## src/rtl/multi_wave_gen_pkg.sv

```systemverilog
// Shared types and the waveform shaping helper for the multi-channel tone generator.
// The optional mix output is selected with the MULTI_WAVE_GEN_MIX_EN macro in multi_wave_gen.sv.
package multi_wave_gen_pkg;

    typedef enum logic [1:0] {
        WAVE_SAW    = 2'd0,
        WAVE_SQUARE = 2'd1,
        WAVE_TRI    = 2'd2,
        WAVE_SILENT = 2'd3
    } wave_mode_t;

    typedef enum logic [1:0] {
        SCAN   = 2'd0,
        DIVIDE = 2'd1,
        WRITE  = 2'd2
    } div_state_t;

    // Widest sample the shaping helper can produce.
    localparam int SHAPE_MAX_W = 32;

    // Maps the top w bits of a phase (right-aligned in p) to a w-bit two's-complement
    // sample, returned in the low w bits. w is a constant at every call site.
    function automatic logic [SHAPE_MAX_W-1:0] wave_shape(
        input logic [SHAPE_MAX_W-1:0] p,
        input wave_mode_t             mode,
        input int                     w
    );
        logic [SHAPE_MAX_W-1:0] mask;
        logic [SHAPE_MAX_W-1:0] top;
        logic [SHAPE_MAX_W-1:0] mag;
        logic [SHAPE_MAX_W-1:0] u;
        logic [SHAPE_MAX_W-1:0] res;
        // A shift by the full word width yields zero, so w == 32 still gives an all-ones mask.
        mask = (32'd1 << w) - 32'd1;
        top  = 32'd1 << (w - 1);
        mag  = top - 32'd1;
        u    = 32'd0;
        res  = 32'd0;
        case (mode)
            WAVE_SAW: begin
                res = p & mask;
            end
            WAVE_SQUARE: begin
                if ((p & top) != 32'd0) begin
                    res = (~mag + 32'd1) & mask;
                end else begin
                    res = mag;
                end
            end
            WAVE_TRI: begin
                u = (p << 1) & mask;
                if ((p & top) != 32'd0) begin
                    u = ~u & mask;
                end else begin
                    u = u;
                end
                res = u ^ top;
            end
            WAVE_SILENT: begin
                res = 32'd0;
            end
            default: begin
                res = 32'd0;
            end
        endcase
        return res;
    endfunction

endpackage

```

## src/rtl/multi_wave_gen_div.sv

```systemverilog
// Shared restoring divider: inc = floor(rate * 2^PHASE_WIDTH / SAMPLE_RATE).
// One quotient bit per cycle, MSB first; zero and out-of-range rates finish at start.
import multi_wave_gen_pkg::*;

module rate_to_inc_div #(
    parameter int PHASE_WIDTH = 24,
    parameter int RATE_WIDTH  = 11,
    parameter int SAMPLE_RATE = 48000
) (
    input  logic                   clk_audio,
    input  logic                   reset_n,
    input  logic                   start,
    input  logic [RATE_WIDTH-1:0]  rate,
    output logic                   busy,
    output logic                   done,
    output logic [PHASE_WIDTH-1:0] inc,
    output logic                   err
);

    // Remainder stays below SAMPLE_RATE, so twice it needs one extra bit.
    localparam int REM_W = $clog2(SAMPLE_RATE) + 1;
    localparam int CNT_W = $clog2(PHASE_WIDTH + 1);
    localparam logic [REM_W-1:0] SR_REM  = REM_W'(SAMPLE_RATE);
    localparam logic [CNT_W-1:0] PW_CNT  = CNT_W'(PHASE_WIDTH);
    localparam logic [CNT_W-1:0] CNT_ONE = CNT_W'(1);
    localparam logic [CNT_W-1:0] CNT_TWO = CNT_W'(2);

    logic [REM_W-1:0]       rem_r;
    logic [REM_W-1:0]       rem_shift_s;
    logic [REM_W-1:0]       rem_next_s;
    logic [PHASE_WIDTH-1:0] quo_r;
    logic [CNT_W-1:0]       cnt_r;
    logic                   err_r;
    logic                   done_r;
    logic                   bit_s;
    logic                   rate_bad_s;
    logic                   rate_zero_s;

    // Classify the incoming request and compute one restoring-division step.
    always_comb begin
        rate_bad_s  = (32'(rate) >= 32'(SAMPLE_RATE));
        rate_zero_s = (rate == {RATE_WIDTH{1'b0}});
        rem_shift_s = {rem_r[REM_W-2:0], 1'b0};
        if (rem_shift_s >= SR_REM) begin
            bit_s      = 1'b1;
            rem_next_s = rem_shift_s - SR_REM;
        end else begin
            bit_s      = 1'b0;
            rem_next_s = rem_shift_s;
        end
    end

    // Load on start, then shift in one quotient bit per cycle until the count runs out.
    always_ff @(posedge clk_audio or negedge reset_n) begin
        if (!reset_n) begin
            rem_r  <= {REM_W{1'b0}};
            quo_r  <= {PHASE_WIDTH{1'b0}};
            cnt_r  <= {CNT_W{1'b0}};
            err_r  <= 1'b0;
            done_r <= 1'b0;
        end else if (start) begin
            err_r <= rate_bad_s;
            quo_r <= {PHASE_WIDTH{1'b0}};
            if (rate_bad_s || rate_zero_s) begin
                rem_r  <= {REM_W{1'b0}};
                cnt_r  <= {CNT_W{1'b0}};
                done_r <= 1'b0;
            end else begin
                rem_r  <= REM_W'(rate);
                cnt_r  <= PW_CNT;
                done_r <= (PW_CNT == CNT_ONE);
            end
        end else if (cnt_r != {CNT_W{1'b0}}) begin
            rem_r  <= rem_next_s;
            quo_r  <= {quo_r[PHASE_WIDTH-2:0], bit_s};
            cnt_r  <= cnt_r - CNT_ONE;
            // done marks the cycle performing the final step.
            done_r <= (cnt_r == CNT_TWO);
        end else begin
            done_r <= 1'b0;
        end
    end

    assign busy = (cnt_r != {CNT_W{1'b0}});
    assign done = done_r;
    assign inc  = quo_r;
    assign err  = err_r;

endmodule

```

## src/rtl/multi_wave_gen.sv

```systemverilog
// Multi-channel saw/square/triangle tone generator with per-channel phase accumulators.
// Increments are recomputed from Hz requests by one shared divider scanned round-robin.
// Optional: define MULTI_WAVE_GEN_MIX_EN to add a saturated sum-of-channels output "mix".
import multi_wave_gen_pkg::*;

module multi_wave_gen #(
    parameter int BIT_WIDTH    = 16,
    parameter int SAMPLE_RATE  = 48000,
    parameter int PHASE_WIDTH  = 24,
    parameter int RATE_WIDTH   = 11,
    parameter int NUM_CHANNELS = 2
) (
    input  logic                              clk_audio,
    input  logic                              reset_n,
    input  logic                              sample_en,
    input  logic [NUM_CHANNELS*RATE_WIDTH-1:0] wave_rate,
    input  logic [NUM_CHANNELS*2-1:0]          mode,
    input  logic [NUM_CHANNELS-1:0]            enable,
    output logic [NUM_CHANNELS*BIT_WIDTH-1:0]  level,
    output logic                              sample_valid,
    output logic [NUM_CHANNELS-1:0]            rate_err
`ifdef MULTI_WAVE_GEN_MIX_EN
    ,
    output logic signed [BIT_WIDTH-1:0]       mix
`endif
);

    localparam int IDX_W = (NUM_CHANNELS > 1) ? $clog2(NUM_CHANNELS) : 1;
    localparam logic [IDX_W-1:0] IDX_LAST = IDX_W'(NUM_CHANNELS - 1);
    localparam logic [IDX_W-1:0] IDX_ONE  = IDX_W'(1);

    // Divider control state.
    div_state_t              state_r;
    div_state_t              state_next_s;
    logic [IDX_W-1:0]        idx_r;
    logic [IDX_W-1:0]        idx_next_s;
    logic [IDX_W-1:0]        idx_inc_s;
    logic [RATE_WIDTH-1:0]   cur_rate_s;
    logic                    fast_s;
    logic                    div_start_s;
    logic                    latch_s;
    logic                    write_s;
    logic                    div_busy_s;
    logic                    div_done_s;
    logic [PHASE_WIDTH-1:0]  div_inc_s;
    logic                    div_err_s;

    // Per-channel state.
    logic [RATE_WIDTH-1:0]   latched_r    [NUM_CHANNELS];
    logic [PHASE_WIDTH-1:0]  inc_r        [NUM_CHANNELS];
    logic [PHASE_WIDTH-1:0]  phase_r      [NUM_CHANNELS];
    logic [PHASE_WIDTH-1:0]  phase_next_s [NUM_CHANNELS];
    logic signed [BIT_WIDTH-1:0] level_r      [NUM_CHANNELS];
    logic signed [BIT_WIDTH-1:0] level_next_s [NUM_CHANNELS];
    logic [SHAPE_MAX_W-1:0]  shape_s      [NUM_CHANNELS];
    logic [NUM_CHANNELS-1:0] rate_err_r;
    logic                    sample_valid_r;

    rate_to_inc_div #(
        .PHASE_WIDTH (PHASE_WIDTH),
        .RATE_WIDTH  (RATE_WIDTH),
        .SAMPLE_RATE (SAMPLE_RATE)
    ) u_div (
        .clk_audio (clk_audio),
        .reset_n   (reset_n),
        .start     (div_start_s),
        .rate      (cur_rate_s),
        .busy      (div_busy_s),
        .done      (div_done_s),
        .inc       (div_inc_s),
        .err       (div_err_s)
    );

    // Select the scanned channel's request and decide whether it can skip the divide.
    always_comb begin
        cur_rate_s = wave_rate[int'(idx_r)*RATE_WIDTH +: RATE_WIDTH];
        fast_s     = (cur_rate_s == {RATE_WIDTH{1'b0}}) ||
                     (32'(cur_rate_s) >= 32'(SAMPLE_RATE));
        if (idx_r == IDX_LAST) begin
            idx_inc_s = {IDX_W{1'b0}};
        end else begin
            idx_inc_s = idx_r + IDX_ONE;
        end
    end

    // Next-state logic for the scan / divide / write sequence.
    always_comb begin
        state_next_s = state_r;
        idx_next_s   = idx_r;
        div_start_s  = 1'b0;
        latch_s      = 1'b0;
        write_s      = 1'b0;
        case (state_r)
            SCAN: begin
                if (cur_rate_s != latched_r[idx_r]) begin
                    latch_s     = 1'b1;
                    div_start_s = 1'b1;
                    if (fast_s) begin
                        state_next_s = WRITE;
                    end else begin
                        state_next_s = DIVIDE;
                    end
                end else begin
                    idx_next_s = idx_inc_s;
                end
            end
            DIVIDE: begin
                if (div_done_s) begin
                    state_next_s = WRITE;
                end else if (div_busy_s) begin
                    state_next_s = DIVIDE;
                end else begin
                    // Divider idle without finishing: rescan rather than stall.
                    state_next_s = SCAN;
                end
            end
            WRITE: begin
                write_s      = 1'b1;
                idx_next_s   = idx_inc_s;
                state_next_s = SCAN;
            end
            default: begin
                state_next_s = SCAN;
                idx_next_s   = {IDX_W{1'b0}};
            end
        endcase
    end

    // Divider control state register.
    always_ff @(posedge clk_audio or negedge reset_n) begin
        if (!reset_n) begin
            state_r <= SCAN;
            idx_r   <= {IDX_W{1'b0}};
        end else begin
            state_r <= state_next_s;
            idx_r   <= idx_next_s;
        end
    end

    // Latch requested rates and commit finished increments and error flags.
    always_ff @(posedge clk_audio or negedge reset_n) begin
        if (!reset_n) begin
            for (int c = 0; c < NUM_CHANNELS; c++) begin
                latched_r[c] <= {RATE_WIDTH{1'b0}};
                inc_r[c]     <= {PHASE_WIDTH{1'b0}};
            end
            rate_err_r <= {NUM_CHANNELS{1'b0}};
        end else begin
            if (latch_s) begin
                latched_r[idx_r] <= cur_rate_s;
            end
            if (write_s) begin
                inc_r[idx_r]      <= div_inc_s;
                rate_err_r[idx_r] <= div_err_s;
            end
        end
    end

    // Shape each channel from its pre-update phase and compute next phase/level.
    always_comb begin
        for (int c = 0; c < NUM_CHANNELS; c++) begin
            shape_s[c]      = wave_shape(32'(phase_r[c][PHASE_WIDTH-1 -: BIT_WIDTH]),
                                         wave_mode_t'(mode[c*2 +: 2]), BIT_WIDTH);
            level_next_s[c] = level_r[c];
            phase_next_s[c] = phase_r[c];
            if (!enable[c]) begin
                level_next_s[c] = {BIT_WIDTH{1'b0}};
                phase_next_s[c] = {PHASE_WIDTH{1'b0}};
            end else if (sample_en) begin
                level_next_s[c] = shape_s[c][BIT_WIDTH-1:0];
                phase_next_s[c] = phase_r[c] + inc_r[c];
            end else begin
                level_next_s[c] = level_r[c];
                phase_next_s[c] = phase_r[c];
            end
        end
    end

    // Phase accumulators, sample registers and the valid strobe.
    always_ff @(posedge clk_audio or negedge reset_n) begin
        if (!reset_n) begin
            for (int c = 0; c < NUM_CHANNELS; c++) begin
                phase_r[c] <= {PHASE_WIDTH{1'b0}};
                level_r[c] <= {BIT_WIDTH{1'b0}};
            end
            sample_valid_r <= 1'b0;
        end else begin
            for (int c = 0; c < NUM_CHANNELS; c++) begin
                phase_r[c] <= phase_next_s[c];
                level_r[c] <= level_next_s[c];
            end
            sample_valid_r <= sample_en;
        end
    end

    for (genvar c = 0; c < NUM_CHANNELS; c++) begin : g_pack
        assign level[c*BIT_WIDTH +: BIT_WIDTH] = level_r[c];
    end

    assign sample_valid = sample_valid_r;
    assign rate_err     = rate_err_r;

`ifdef MULTI_WAVE_GEN_MIX_EN
    localparam int MIX_W = BIT_WIDTH + $clog2(NUM_CHANNELS);
    localparam logic signed [MIX_W-1:0] MIX_MAX = MIX_W'((2 ** (BIT_WIDTH - 1)) - 1);
    localparam logic signed [MIX_W-1:0] MIX_MIN = MIX_W'(-(2 ** (BIT_WIDTH - 1)));

    logic signed [MIX_W-1:0]     sum_s;
    logic signed [BIT_WIDTH-1:0] mix_next_s;
    logic signed [BIT_WIDTH-1:0] mix_r;

    // Sum the levels being registered this edge and clamp to the sample range.
    always_comb begin
        sum_s = {MIX_W{1'b0}};
        for (int c = 0; c < NUM_CHANNELS; c++) begin
            sum_s = sum_s + MIX_W'(level_next_s[c]);
        end
        if (sum_s > MIX_MAX) begin
            mix_next_s = MIX_MAX[BIT_WIDTH-1:0];
        end else if (sum_s < MIX_MIN) begin
            mix_next_s = MIX_MIN[BIT_WIDTH-1:0];
        end else begin
            mix_next_s = sum_s[BIT_WIDTH-1:0];
        end
    end

    // Mix register, updated alongside the channel levels.
    always_ff @(posedge clk_audio or negedge reset_n) begin
        if (!reset_n) begin
            mix_r <= {BIT_WIDTH{1'b0}};
        end else begin
            mix_r <= mix_next_s;
        end
    end

    assign mix = mix_r;
`endif

endmodule

```

## config.mk

```make
export PLATFORM = ihp-sg13g2
export DESIGN_NAME = multi_wave_gen
export DESIGN_NICKNAME = d
export VERILOG_FILES = /design/src/rtl/multi_wave_gen_pkg.sv /design/src/rtl/multi_wave_gen_div.sv /design/src/rtl/multi_wave_gen.sv
export SDC_FILE = /design/constraint.sdc
export NUM_CORES = 1
export LEC_CHECK = 0
export BUFFER_PORTS_ARGS = -buffer_cell sg13g2_buf_2
export CAP_MARGIN = 20
export CORE_MARGIN = 18
export CORE_UTILIZATION = 25
export DETAILED_ROUTE_END_ITERATION = 10
export GPL_TIMING_DRIVEN = 0
export SKIP_LAST_GASP = 1
export SLEW_MARGIN = 20
export SYNTH_ARGS = -nofsm -noshare
export SYNTH_HDL_FRONTEND = slang
export SYNTH_SLANG_ARGS = --single-unit
```

## constraint.sdc

```tcl
create_clock -name clk_audio -period 4.2 [get_ports clk_audio]
set_input_delay 0.21 -clock clk_audio [delete_from_list [all_inputs] [get_ports clk_audio]]
set_output_delay 0.21 -clock clk_audio [all_outputs]
set_load 0.01 [all_outputs]
```

==> results of run 1 <==
==> power groups by stage <==
| stage | sequential [mW] | clock [mW] | combinational [mW] |
|---|---|---|---|
| 2_1_floorplan | 3.10 | 0 | 0.614 |
| 3_3_place_gp | 3.14 | 0 | 0.802 |
| 3_5_place_dp | 3.14 | 0 | 0.884 |
| 4_1_cts | 3.11 | 1.80 | 0.891 |
| 5_1_grt | 3.13 | 1.87 | 0.984 |
| 6_report | 3.11 | 1.78 | 0.885 |
==> stage by stage <==
stage               util [%]  hold WS [ns]  area [µm²]
floorplan                  -         0.242       21700
global placement        26.0         0.266       22200
detailed placement      26.9         0.266       23000
CTS                     28.7        0.0370       24500
global route            28.7        0.0346       24500
finish                  28.7        0.0652       24500
==> sequential cells by signal (all words and copies together), names as in the netlist, 5 cells and up <==
| register | flops |
|---|---|
| inc_r | 48 |
| u_div.cnt_r | 5 |
| u_div.inc | 24 |
| level | 32 |
| latched_r | 22 |
| phase_r | 48 |
| u_div.rem_r | 16 |
==> how the worst max path moves through the flow <==
stage | end | slack (ns) | cells past startpoint
3_3_place_gp | level[21] | 1.14 | 1
2_1_floorplan | phase_r[46] | 2.13 | 12
3_5_place_dp | latched_r[9] | 1.58 | 13
4_1_cts | latched_r[9] | 1.56 | 13
5_1_grt | latched_r[9] | 1.35 | 13
6_report | latched_r[5] | 1.58 | 13
==> cells in the mapped netlist, types with 7 or more instances <==
cell	n	area, µm²
dfrbpq_1	202	9900
nor2_1	155	1120
nand2_1	154	1120
a21oi_1	150	1360
buf_1	116	842
o21ai_1	111	1010
xnor2_1	93	1350
mux2_1	91	1650
inv_1	40	218
nand3_1	37	336
nor3_1	35	318
and2_1	30	272
xor2_1	27	392
a221oi_1	20	290
a21o_1	18	229
or3_1	13	165
or2_1	12	109
a22oi_1	10	108
nor2b_1	10	90.7
buf_4	9	131
nor4_1	9	98.0
nand4_1	8	87.1
nand2b_1	7	63.5
nand3b_1	7	88.9
==> layout make-up <==
cell class,count,area [µm²],share of cell area [%]
multi-input combinational,1011,10500,42.7
inverter,41,225,0.918
timing repair buffer,166,1320,5.37
sequential,202,9900,40.4
buffer,130,1080,4.39
clock buffer,34,1540,6.29
==> cells in the final DEF (no fill, tap or decap), drive strengths merged, types with 12 or more instances in the layout <==
| cell type | n |
|---|---|
| mux2 | 91 |
| a221oi | 20 |
| inv | 41 |
| a21oi | 152 |
| or3 | 14 |
| nor3 | 35 |
| xnor2 | 93 |
| nor2 | 155 |
| buf | 330 |
| a21o | 18 |
| or2 | 12 |
| nand2 | 155 |
| o21ai | 111 |
| xor2 | 27 |
| dfrbpq | 202 |
| nand3 | 37 |
| and2 | 30 |
==> logic make-up after synthesis <==
kind of cell    share of synthesized area [%]
flops                                    45.7
buf+inv                                  6.01
simple gates                             18.6
mux                                      7.63
xor+xnor                                 8.05
compound gates                           14.0
==> critical path, stage by stage, from the launching register on <==
cell      delay, ns
dfrbpq_1       0.21
buf_1          0.12
buf_1          0.23
mux2_1         0.26
xnor2_1        0.11
nand3_1        0.11
nor3_1         0.30
nor3_1         0.13
buf_1          0.14
buf_1          0.17
nand2_1        0.10
buf_1          0.13
buf_1          0.27
mux2_1         0.22
==> layer usage <==
layer	share of wire (%)	track usage, %
Metal2	49	12.0
Metal3	49	9.40
Metal4	1.7	0
Metal5	0	0
==> flow_summary.toml, run 1 <==
[place]
io_buffers = 62
place_ws_ns = 1.58
hpwl_mm = 34.6
gp_congestion = 0.484
dpl.cell_count = 1550

[flow_run]
cap_violations = 0

[route]
routed_wl_mm = 44.1
dr.pass1.iters = 4
wl_metal4_um = 771
antenna_left = 0
drcViolationCount = 0
metal2_length_mm = 21.8
wl_metal3_mm = 21.5
vias_per_cell = 6.24
wire_per_inst_um = 27.8
vias = 9877
drt_iter0_drc = 534

[setup_path]
crit_type = "flip-flop to flip-flop"
crit_start = "idx_r"
r2r_slack_ns = 1.58
worstPathArrival_ns = 2.75
reg2reg_to = "latched_r[5]"
start_kind = "flip-flop"
reg2reg_depth = 13
end_kind = "flip-flop"
path_max_fanout = 8
timing.rr.start = "idx_r"
required_ns = 4.33

[floorplan]
floorplan.initialDensity_pct = 25.3
rows = 77
die_x_um = 330
fp.dieH_um = 330
dieArea_um2 = 109000
core_area_um2 = 85500
taps = 0
io_pins = 66

[sta]
skew_ns = 0.00874
rsz0062_at_grt = "no"
setup_viol = 0
drv_slew = 0
finalSetupTns_ns = 0
period_share_pct = 62.5
fmax_mhz = 381
hold_violations = 0
slew_headroom_pct = 81.4
setup_slack_ns = 1.58
final.min_clock_period_ns = 2.62
tightest_slew_ns = 0.467
fanout_violations = 0

[yosys]
netlist_area_um2 = 21700
syn_inst = 1384
ys_types = 34
synth_seq_area_share_pct = 45.7
yosysWarnings = 1
synth.net_count = 1415
syn_avg_cell_area_um2 = 15.6
ys_ff_latch = 202
synthFlopType = "dfrbpq_1"

[clock_tree]
cts_root_buffer = "buf_16"
cts_sinks = 202
hold_buffers = 0
clock_latency_ns = 0.25
cts_tree = "done"
ctsResizeCount = 0
clock_path_buffers = 3
cts_setup_buffers = 0
htree_levels = 2
clk_pin_slew_ns = 0.03
numCtsBuffers = 31

[power]
p_seq_share_pct = 53.9
internal_power_mw = 4.57
combPwrFrac_pct = 15.3
power_switching_mw = 1.21
p_sw_share_pct = 20.9
p_clk_share_pct = 30.8
peakVddDrop_mv = 3.23
total_power_mw = 5.78
power_leakage_nw = 3930
power.density_nw_per_um2 = 236

[global_routing]
grt_pass1_vias = 10400
grt_pass1_wl_mm = 69.6
grt.total_usage_pct = 5.30
antenna_found_initial = 0
grt-ovfl-total = 0
grt_max_degree = 9

[hold_path]
worstHoldStart = "sample_en"
hold_depth = 1
worstHoldPathType = "primary input to flip-flop"
hold_end = "sample_valid"

[cells_and_area]
area_growth_pct = 13.2
drive_gt1_share_pct = 7.32
fillers = 5702
finalNonFillerCells = 1584
fin_nets = 1614
antenna_cells = 0

[run_status]
outcome = "finished, final reports clean"
Note: power is estimated with default switching activity, not from simulation.
==> inputs of run 2 (changes only) <==
==> constraint.sdc (replaced) <==
create_clock -name clk_audio -period 2.4 [get_ports clk_audio]
set_input_delay 0.12 -clock clk_audio [delete_from_list [all_inputs] [get_ports clk_audio]]
set_output_delay 0.12 -clock clk_audio [all_outputs]
set_load 0.01 [all_outputs]
==> flow_summary.toml, run 2 (same netlist as run 1, synthesis figures left out) <==
[run_status]
outcome = "finished, final reports clean"

[flow_run]
cap_violations = 0

[global_routing]
grt_pass1_wl_mm = 69.6
grt_max_degree = 9
grt.total_usage_pct = 5.30
antenna_found_initial = 0
grt_pass1_vias = 10500
grt-ovfl-total = 0

[setup_path]
worstPathArrival_ns = 2.38
r2r_slack_ns = 0.15
start_kind = "flip-flop"
crit_type = "flip-flop to flip-flop"
path_max_fanout = 8
required_ns = 2.53
end_kind = "flip-flop"

[sta]
fmax_mhz = 445
fanout_violations = 0
period_share_pct = 93.7
final.min_clock_period_ns = 2.25
tightest_slew_ns = 0.479
hold_violations = 0
setup_viol = 0
slew_headroom_pct = 80.9
drv_slew = 0
skew_ns = 0.00799
rsz0062_at_grt = "yes"

[route]
routed_wl_mm = 44.3
metal2_length_mm = 21.8
vias = 9975
dr.pass1.iters = 4
vias_per_cell = 6.24
wl_metal3_mm = 21.6
drt_iter0_drc = 512
wl_metal4_um = 870
antenna_left = 0
drcViolationCount = 0
wire_per_inst_um = 27.7

[place]
placed_area_um2 = 23000
hpwl_mm = 34.6
io_buffers = 62
gp_congestion = 0.484
dpl.cell_count = 1550

[floorplan]
floorplan.initialDensity_pct = 25.3
taps = 0
dieArea_um2 = 109000
io_pins = 66
rows = 77
die_x_um = 330
core_area_um2 = 85500
fp.dieH_um = 330

[clock_tree]
cts_sinks = 202
htree_levels = 2
cts_root_buffer = "buf_16"
cts_tree = "done"
clock_latency_ns = 0.25
clk_pin_slew_ns = 0.03
numCtsBuffers = 31
clock_path_buffers = 3

[cells_and_area]
fin_area_um2 = 24700
final_common_cell = "buf_1"
fin_util_pct = 28.9
drive_gt1_share_pct = 7.94
fin_nets = 1629
antenna_cells = 0
layout_common_cells = "227 x buf_1, 202 x dfrbpq_1, 155 x nor2_1"
finalNonFillerCells = 1599
area_growth_pct = 14.0

[power]
power.density_nw_per_um2 = 410
peakVddDrop_mv = 5.79
power_leakage_nw = 3920

[hold_path]
worstHoldPathType = "primary input to flip-flop"
[run 2: cell types whose count changed in the layout (fill, tap and decap cells not counted)]
cell	previous run	this run
nor3_1	35	34
dlygate4sd3_1	0	1
nor3_2	0	1
buf_2	63	69
nor4_1	9	6
buf_4	9	10
buf_1	220	227
nor4_2	1	4
[run 2: where the power goes]
part | switching [mW] | internal [mW]
registers | 0.215 | 5.23
logic | 0.848 | 0.708
clock network | 1.05 | 2.06
total | 2.11 | 8.00
[run 2: through the flow]
step / total power, mW / setup TNS (ns) / hold WS (ns) / setup slack [ns]
final: 10.1 / 0 / 0.0696 / 0.151
after global routing: 10.5 / -0.0544 / 0.0319 / -0.0544
after CTS: 10.2 / -0.0000360 / 0.0341 / -0.0000360
after detailed placement: 7.03 / -1.92 / 0.240 / -0.218
after global placement: 6.90 / -90.40 / 0.235 / -0.573
after floorplan: 6.50 / 0 / 0.152 / 0.327
[run 2: layout make-up]
| type | instances | area, µm² |
|---|---|---|
| sequential | 202 | 9900 |
| clock buffer | 34 | 1540 |
| timing repair buffer | 181 | 1450 |
| inverter | 41 | 225 |
| fill | 5704 | 60800 |
| buffer | 130 | 1080 |
| multi-input combinational | 1011 | 10500 |
[run 2: critical path, cell delays in order (launching register included)]
cell	delay, ns
dfrbpq_1	0.16
buf_1	0.10
buf_1	0.16
a21o_1	0.14
a221oi_1	0.18
nor2_1	0.09
a221oi_1	0.19
nand2_1	0.13
a21oi_1	0.15
nor3_1	0.09
or4_1	0.20
buf_1	0.10
and2_1	0.08
a221oi_1	0.16
mux2_1	0.19
[run 2: what timing repair did]
action | CTS | global route
cloned | 0 | 0
resized for setup | 2 | 5
setup buffers | 2 | 12
pin swaps | 1 | 8
setup endpoints to repair | 16 | 31
hold endpoints to repair | 1 | 0
hold buffers | 1 | 0
[run 2: final timing paths]
kind,start,to,cells past startpoint
max,phase_r[15],phase_r[23],14
min,wave_rate[2],latched_r[13],2
max reg2reg,phase_r[15],phase_r[23],14
min reg2reg,rate_err[1],rate_err[1],1
max in group asynchronous,reset_n,latched_r[16],6
min in group asynchronous,reset_n,inc_r[47],3
[run 2: metal layers]
| metal | vias up | track usage, % | share of wire [%] |
|---|---|---|---|
| Metal5 | - | 0 | 0 |
| Metal4 | 0 | 0 | 2.0 |
| Metal1 | 5251 | - | - |
| Metal2 | 4574 | 12.0 | 49 |
| Metal3 | 150 | 9.40 | 49 |
==> inputs of run 3 (changes only) <==
--- a/config.mk
+++ b/config.mk
@@ -8,9 +8,10 @@
 export BUFFER_PORTS_ARGS = -buffer_cell sg13g2_buf_2
 export CAP_MARGIN = 20
 export CORE_MARGIN = 18
-export CORE_UTILIZATION = 25
+export CORE_UTILIZATION = 56
 export DETAILED_ROUTE_END_ITERATION = 10
 export GPL_TIMING_DRIVEN = 0
+export PLACE_DENSITY = 0.79
 export SKIP_LAST_GASP = 1
 export SLEW_MARGIN = 20
 export SYNTH_ARGS = -nofsm -noshare
==> flow_summary.toml, run 3 (same netlist as run 1, synthesis figures left out) <==
[run_status]
outcome = "finished, final reports clean"

[floorplan]
fp.dieH_um = 233
io_pins = 66
rows = 51
taps = 0
floorplan.initialDensity_pct = 57.2
dieArea_um2 = 54100
core_area_um2 = 37800
die_x_um = 233

[global_routing]
grt-ovfl-total = 0
grt_max_degree = 9
grt_pass1_vias = 10100
grt_pass1_wl_mm = 66.4
grt.total_usage_pct = 10.1
antenna_found_initial = 0

[place]
hpwl_mm = 32.3
gp_congestion = 0.498
dpl.cell_count = 1548
io_buffers = 62
placed_area_um2 = 23000

[cells_and_area]
area_growth_pct = 13.7
fin_nets = 1628
fillers = 1829
layout_common_cells = "225 x buf_1, 202 x dfrbpq_1, 155 x nor2_1"
multiInputGateArea_um2 = 10500
final_common_cell = "buf_1"
fin_area_um2 = 24600
ff_latch_area_um2 = 9900
drive_gt1_share_pct = 7.82
finalNonFillerCells = 1598
antenna_cells = 0

[clock_tree]
cts_tree = "done"
clock_path_buffers = 3
clk_pin_slew_ns = 0.03
htree_levels = 2
clock_latency_ns = 0.31
cts_root_buffer = "buf_8"
numCtsBuffers = 31
cts_sinks = 202

[sta]
hold_violations = 0
drv_slew = 0
fanout_violations = 0
setup_viol = 0
tightest_slew_ns = 0.396
skew_ns = 0.0131
final.min_clock_period_ns = 2.28
period_share_pct = 95.1
fmax_mhz = 438
rsz0062_at_grt = "yes"
slew_headroom_pct = 84.2

[setup_path]
required_ns = 2.58
start_kind = "flip-flop"
path_max_fanout = 8
crit_type = "flip-flop to flip-flop"
end_kind = "flip-flop"
worstPathArrival_ns = 2.46

[power]
p_seq_share_pct = 55.1
power.density_nw_per_um2 = 402
internal_power_mw = 7.84
p_sw_share_pct = 20.8
combPwrFrac_pct = 15.8
p_clk_share_pct = 29.1
power_leakage_nw = 982
power_switching_mw = 2.06
peakVddDrop_mv = 11.1

[route]
wl_metal4_mm = 2.01
metal2_length_mm = 22.2
vias_per_cell = 6.48
routed.top_layer = "Metal4"
routed_wl_mm = 42.1
wire_per_inst_um = 26.3
wl_metal3_mm = 17.8
drt_iter0_drc = 691
vias = 10400
drcViolationCount = 0
dr.pass1.iters = 5
antenna_left = 0

[hold_path]
worstHoldPathType = "primary input to flip-flop"

[flow_run]
cap_violations = 0
## run 3: changes by cell type in the layout (fill, tap and decap cells not counted), sizes merged
cell | before | now
buf | 344 | 338
dlygate4sd3 | 1 | 6
## run 3: worst paths after layout
check,end,slack (ns),from,depth (start not counted)
min in group asynchronous,phase_r[23],0.40,reset_n,3
worst min register to register,rate_err[1],0.27,rate_err[1],1
worst max-delay path,phase_r[47],0.12,phase_r[38],14
worst max register to register,phase_r[47],0.12,phase_r[38],14
worst min-delay path,latched_r[15],0.03,wave_rate[4],2
max in group asynchronous,inc_r[2],1.12,reset_n,6
## run 3: power groups by stage
stage               clock [mW]  sequential [mW]  combinational, mW
global route              3.02             5.50               1.73
detailed placement           0             5.49               1.54
floorplan                    0             5.43               1.07
finish                    2.88             5.46               1.57
global placement             0             5.50               1.38
CTS                       2.90             5.46               1.55
## run 3: cell type report
class                           instances  area share [%]
Buffer                                130            4.37
Clock buffer                           34            5.82
Inverter                               41           0.914
Multi-Input combinational cell       1011            42.7
Sequential cell                       202            40.2
Timing Repair Buffer                  180            6.05
## run 3: worst max-delay path, cell delays in order, from the launching register on
cell	delay (ns)
dfrbpq_1	0.16
buf_1	0.09
buf_1	0.16
a21oi_1	0.12
o21ai_1	0.13
o21ai_1	0.13
a21oi_1	0.09
o21ai_1	0.22
nand3b_1	0.16
o21ai_1	0.15
buf_4	0.14
a221oi_1	0.10
nor4_2	0.18
mux2_1	0.21
mux2_1	0.14
## run 3: timing repair
item	4_1_cts	5_1_grt
gates resized for setup	3	7
hold endpoints to repair	3	3
pin swaps	1	5
hold buffers	3	3
setup buffers	1	9
endpoints found under the setup margin	11	15
## run 3: metrics by stage
stage / utilization [%] / setup WS [ns] / setup TNS (ns) / hold WS [ns] / total power [mW]
6_report: 65.1 / 0.118 / 0 / 0.0251 / 9.90
2_1_floorplan: - / 0.327 / 0 / 0.152 / 6.50
3_5_place_dp: 60.7 / -0.219 / -1.79 / 0.218 / 7.03
4_1_cts: 64.6 / 0.0597 / 0 / 0.00222 / 9.91
5_1_grt: 65.1 / -0.0278 / -0.0895 / -0.00285 / 10.2
3_3_place_gp: 58.7 / -0.480 / -73.59 / 0.216 / 6.88
## run 3: per-layer routing
layer,track usage [%],vias up
Metal2,26.2,4752
Metal1,-,5272
Metal3,15.3,334
Metal5,0,-
Metal4,0.0966,0
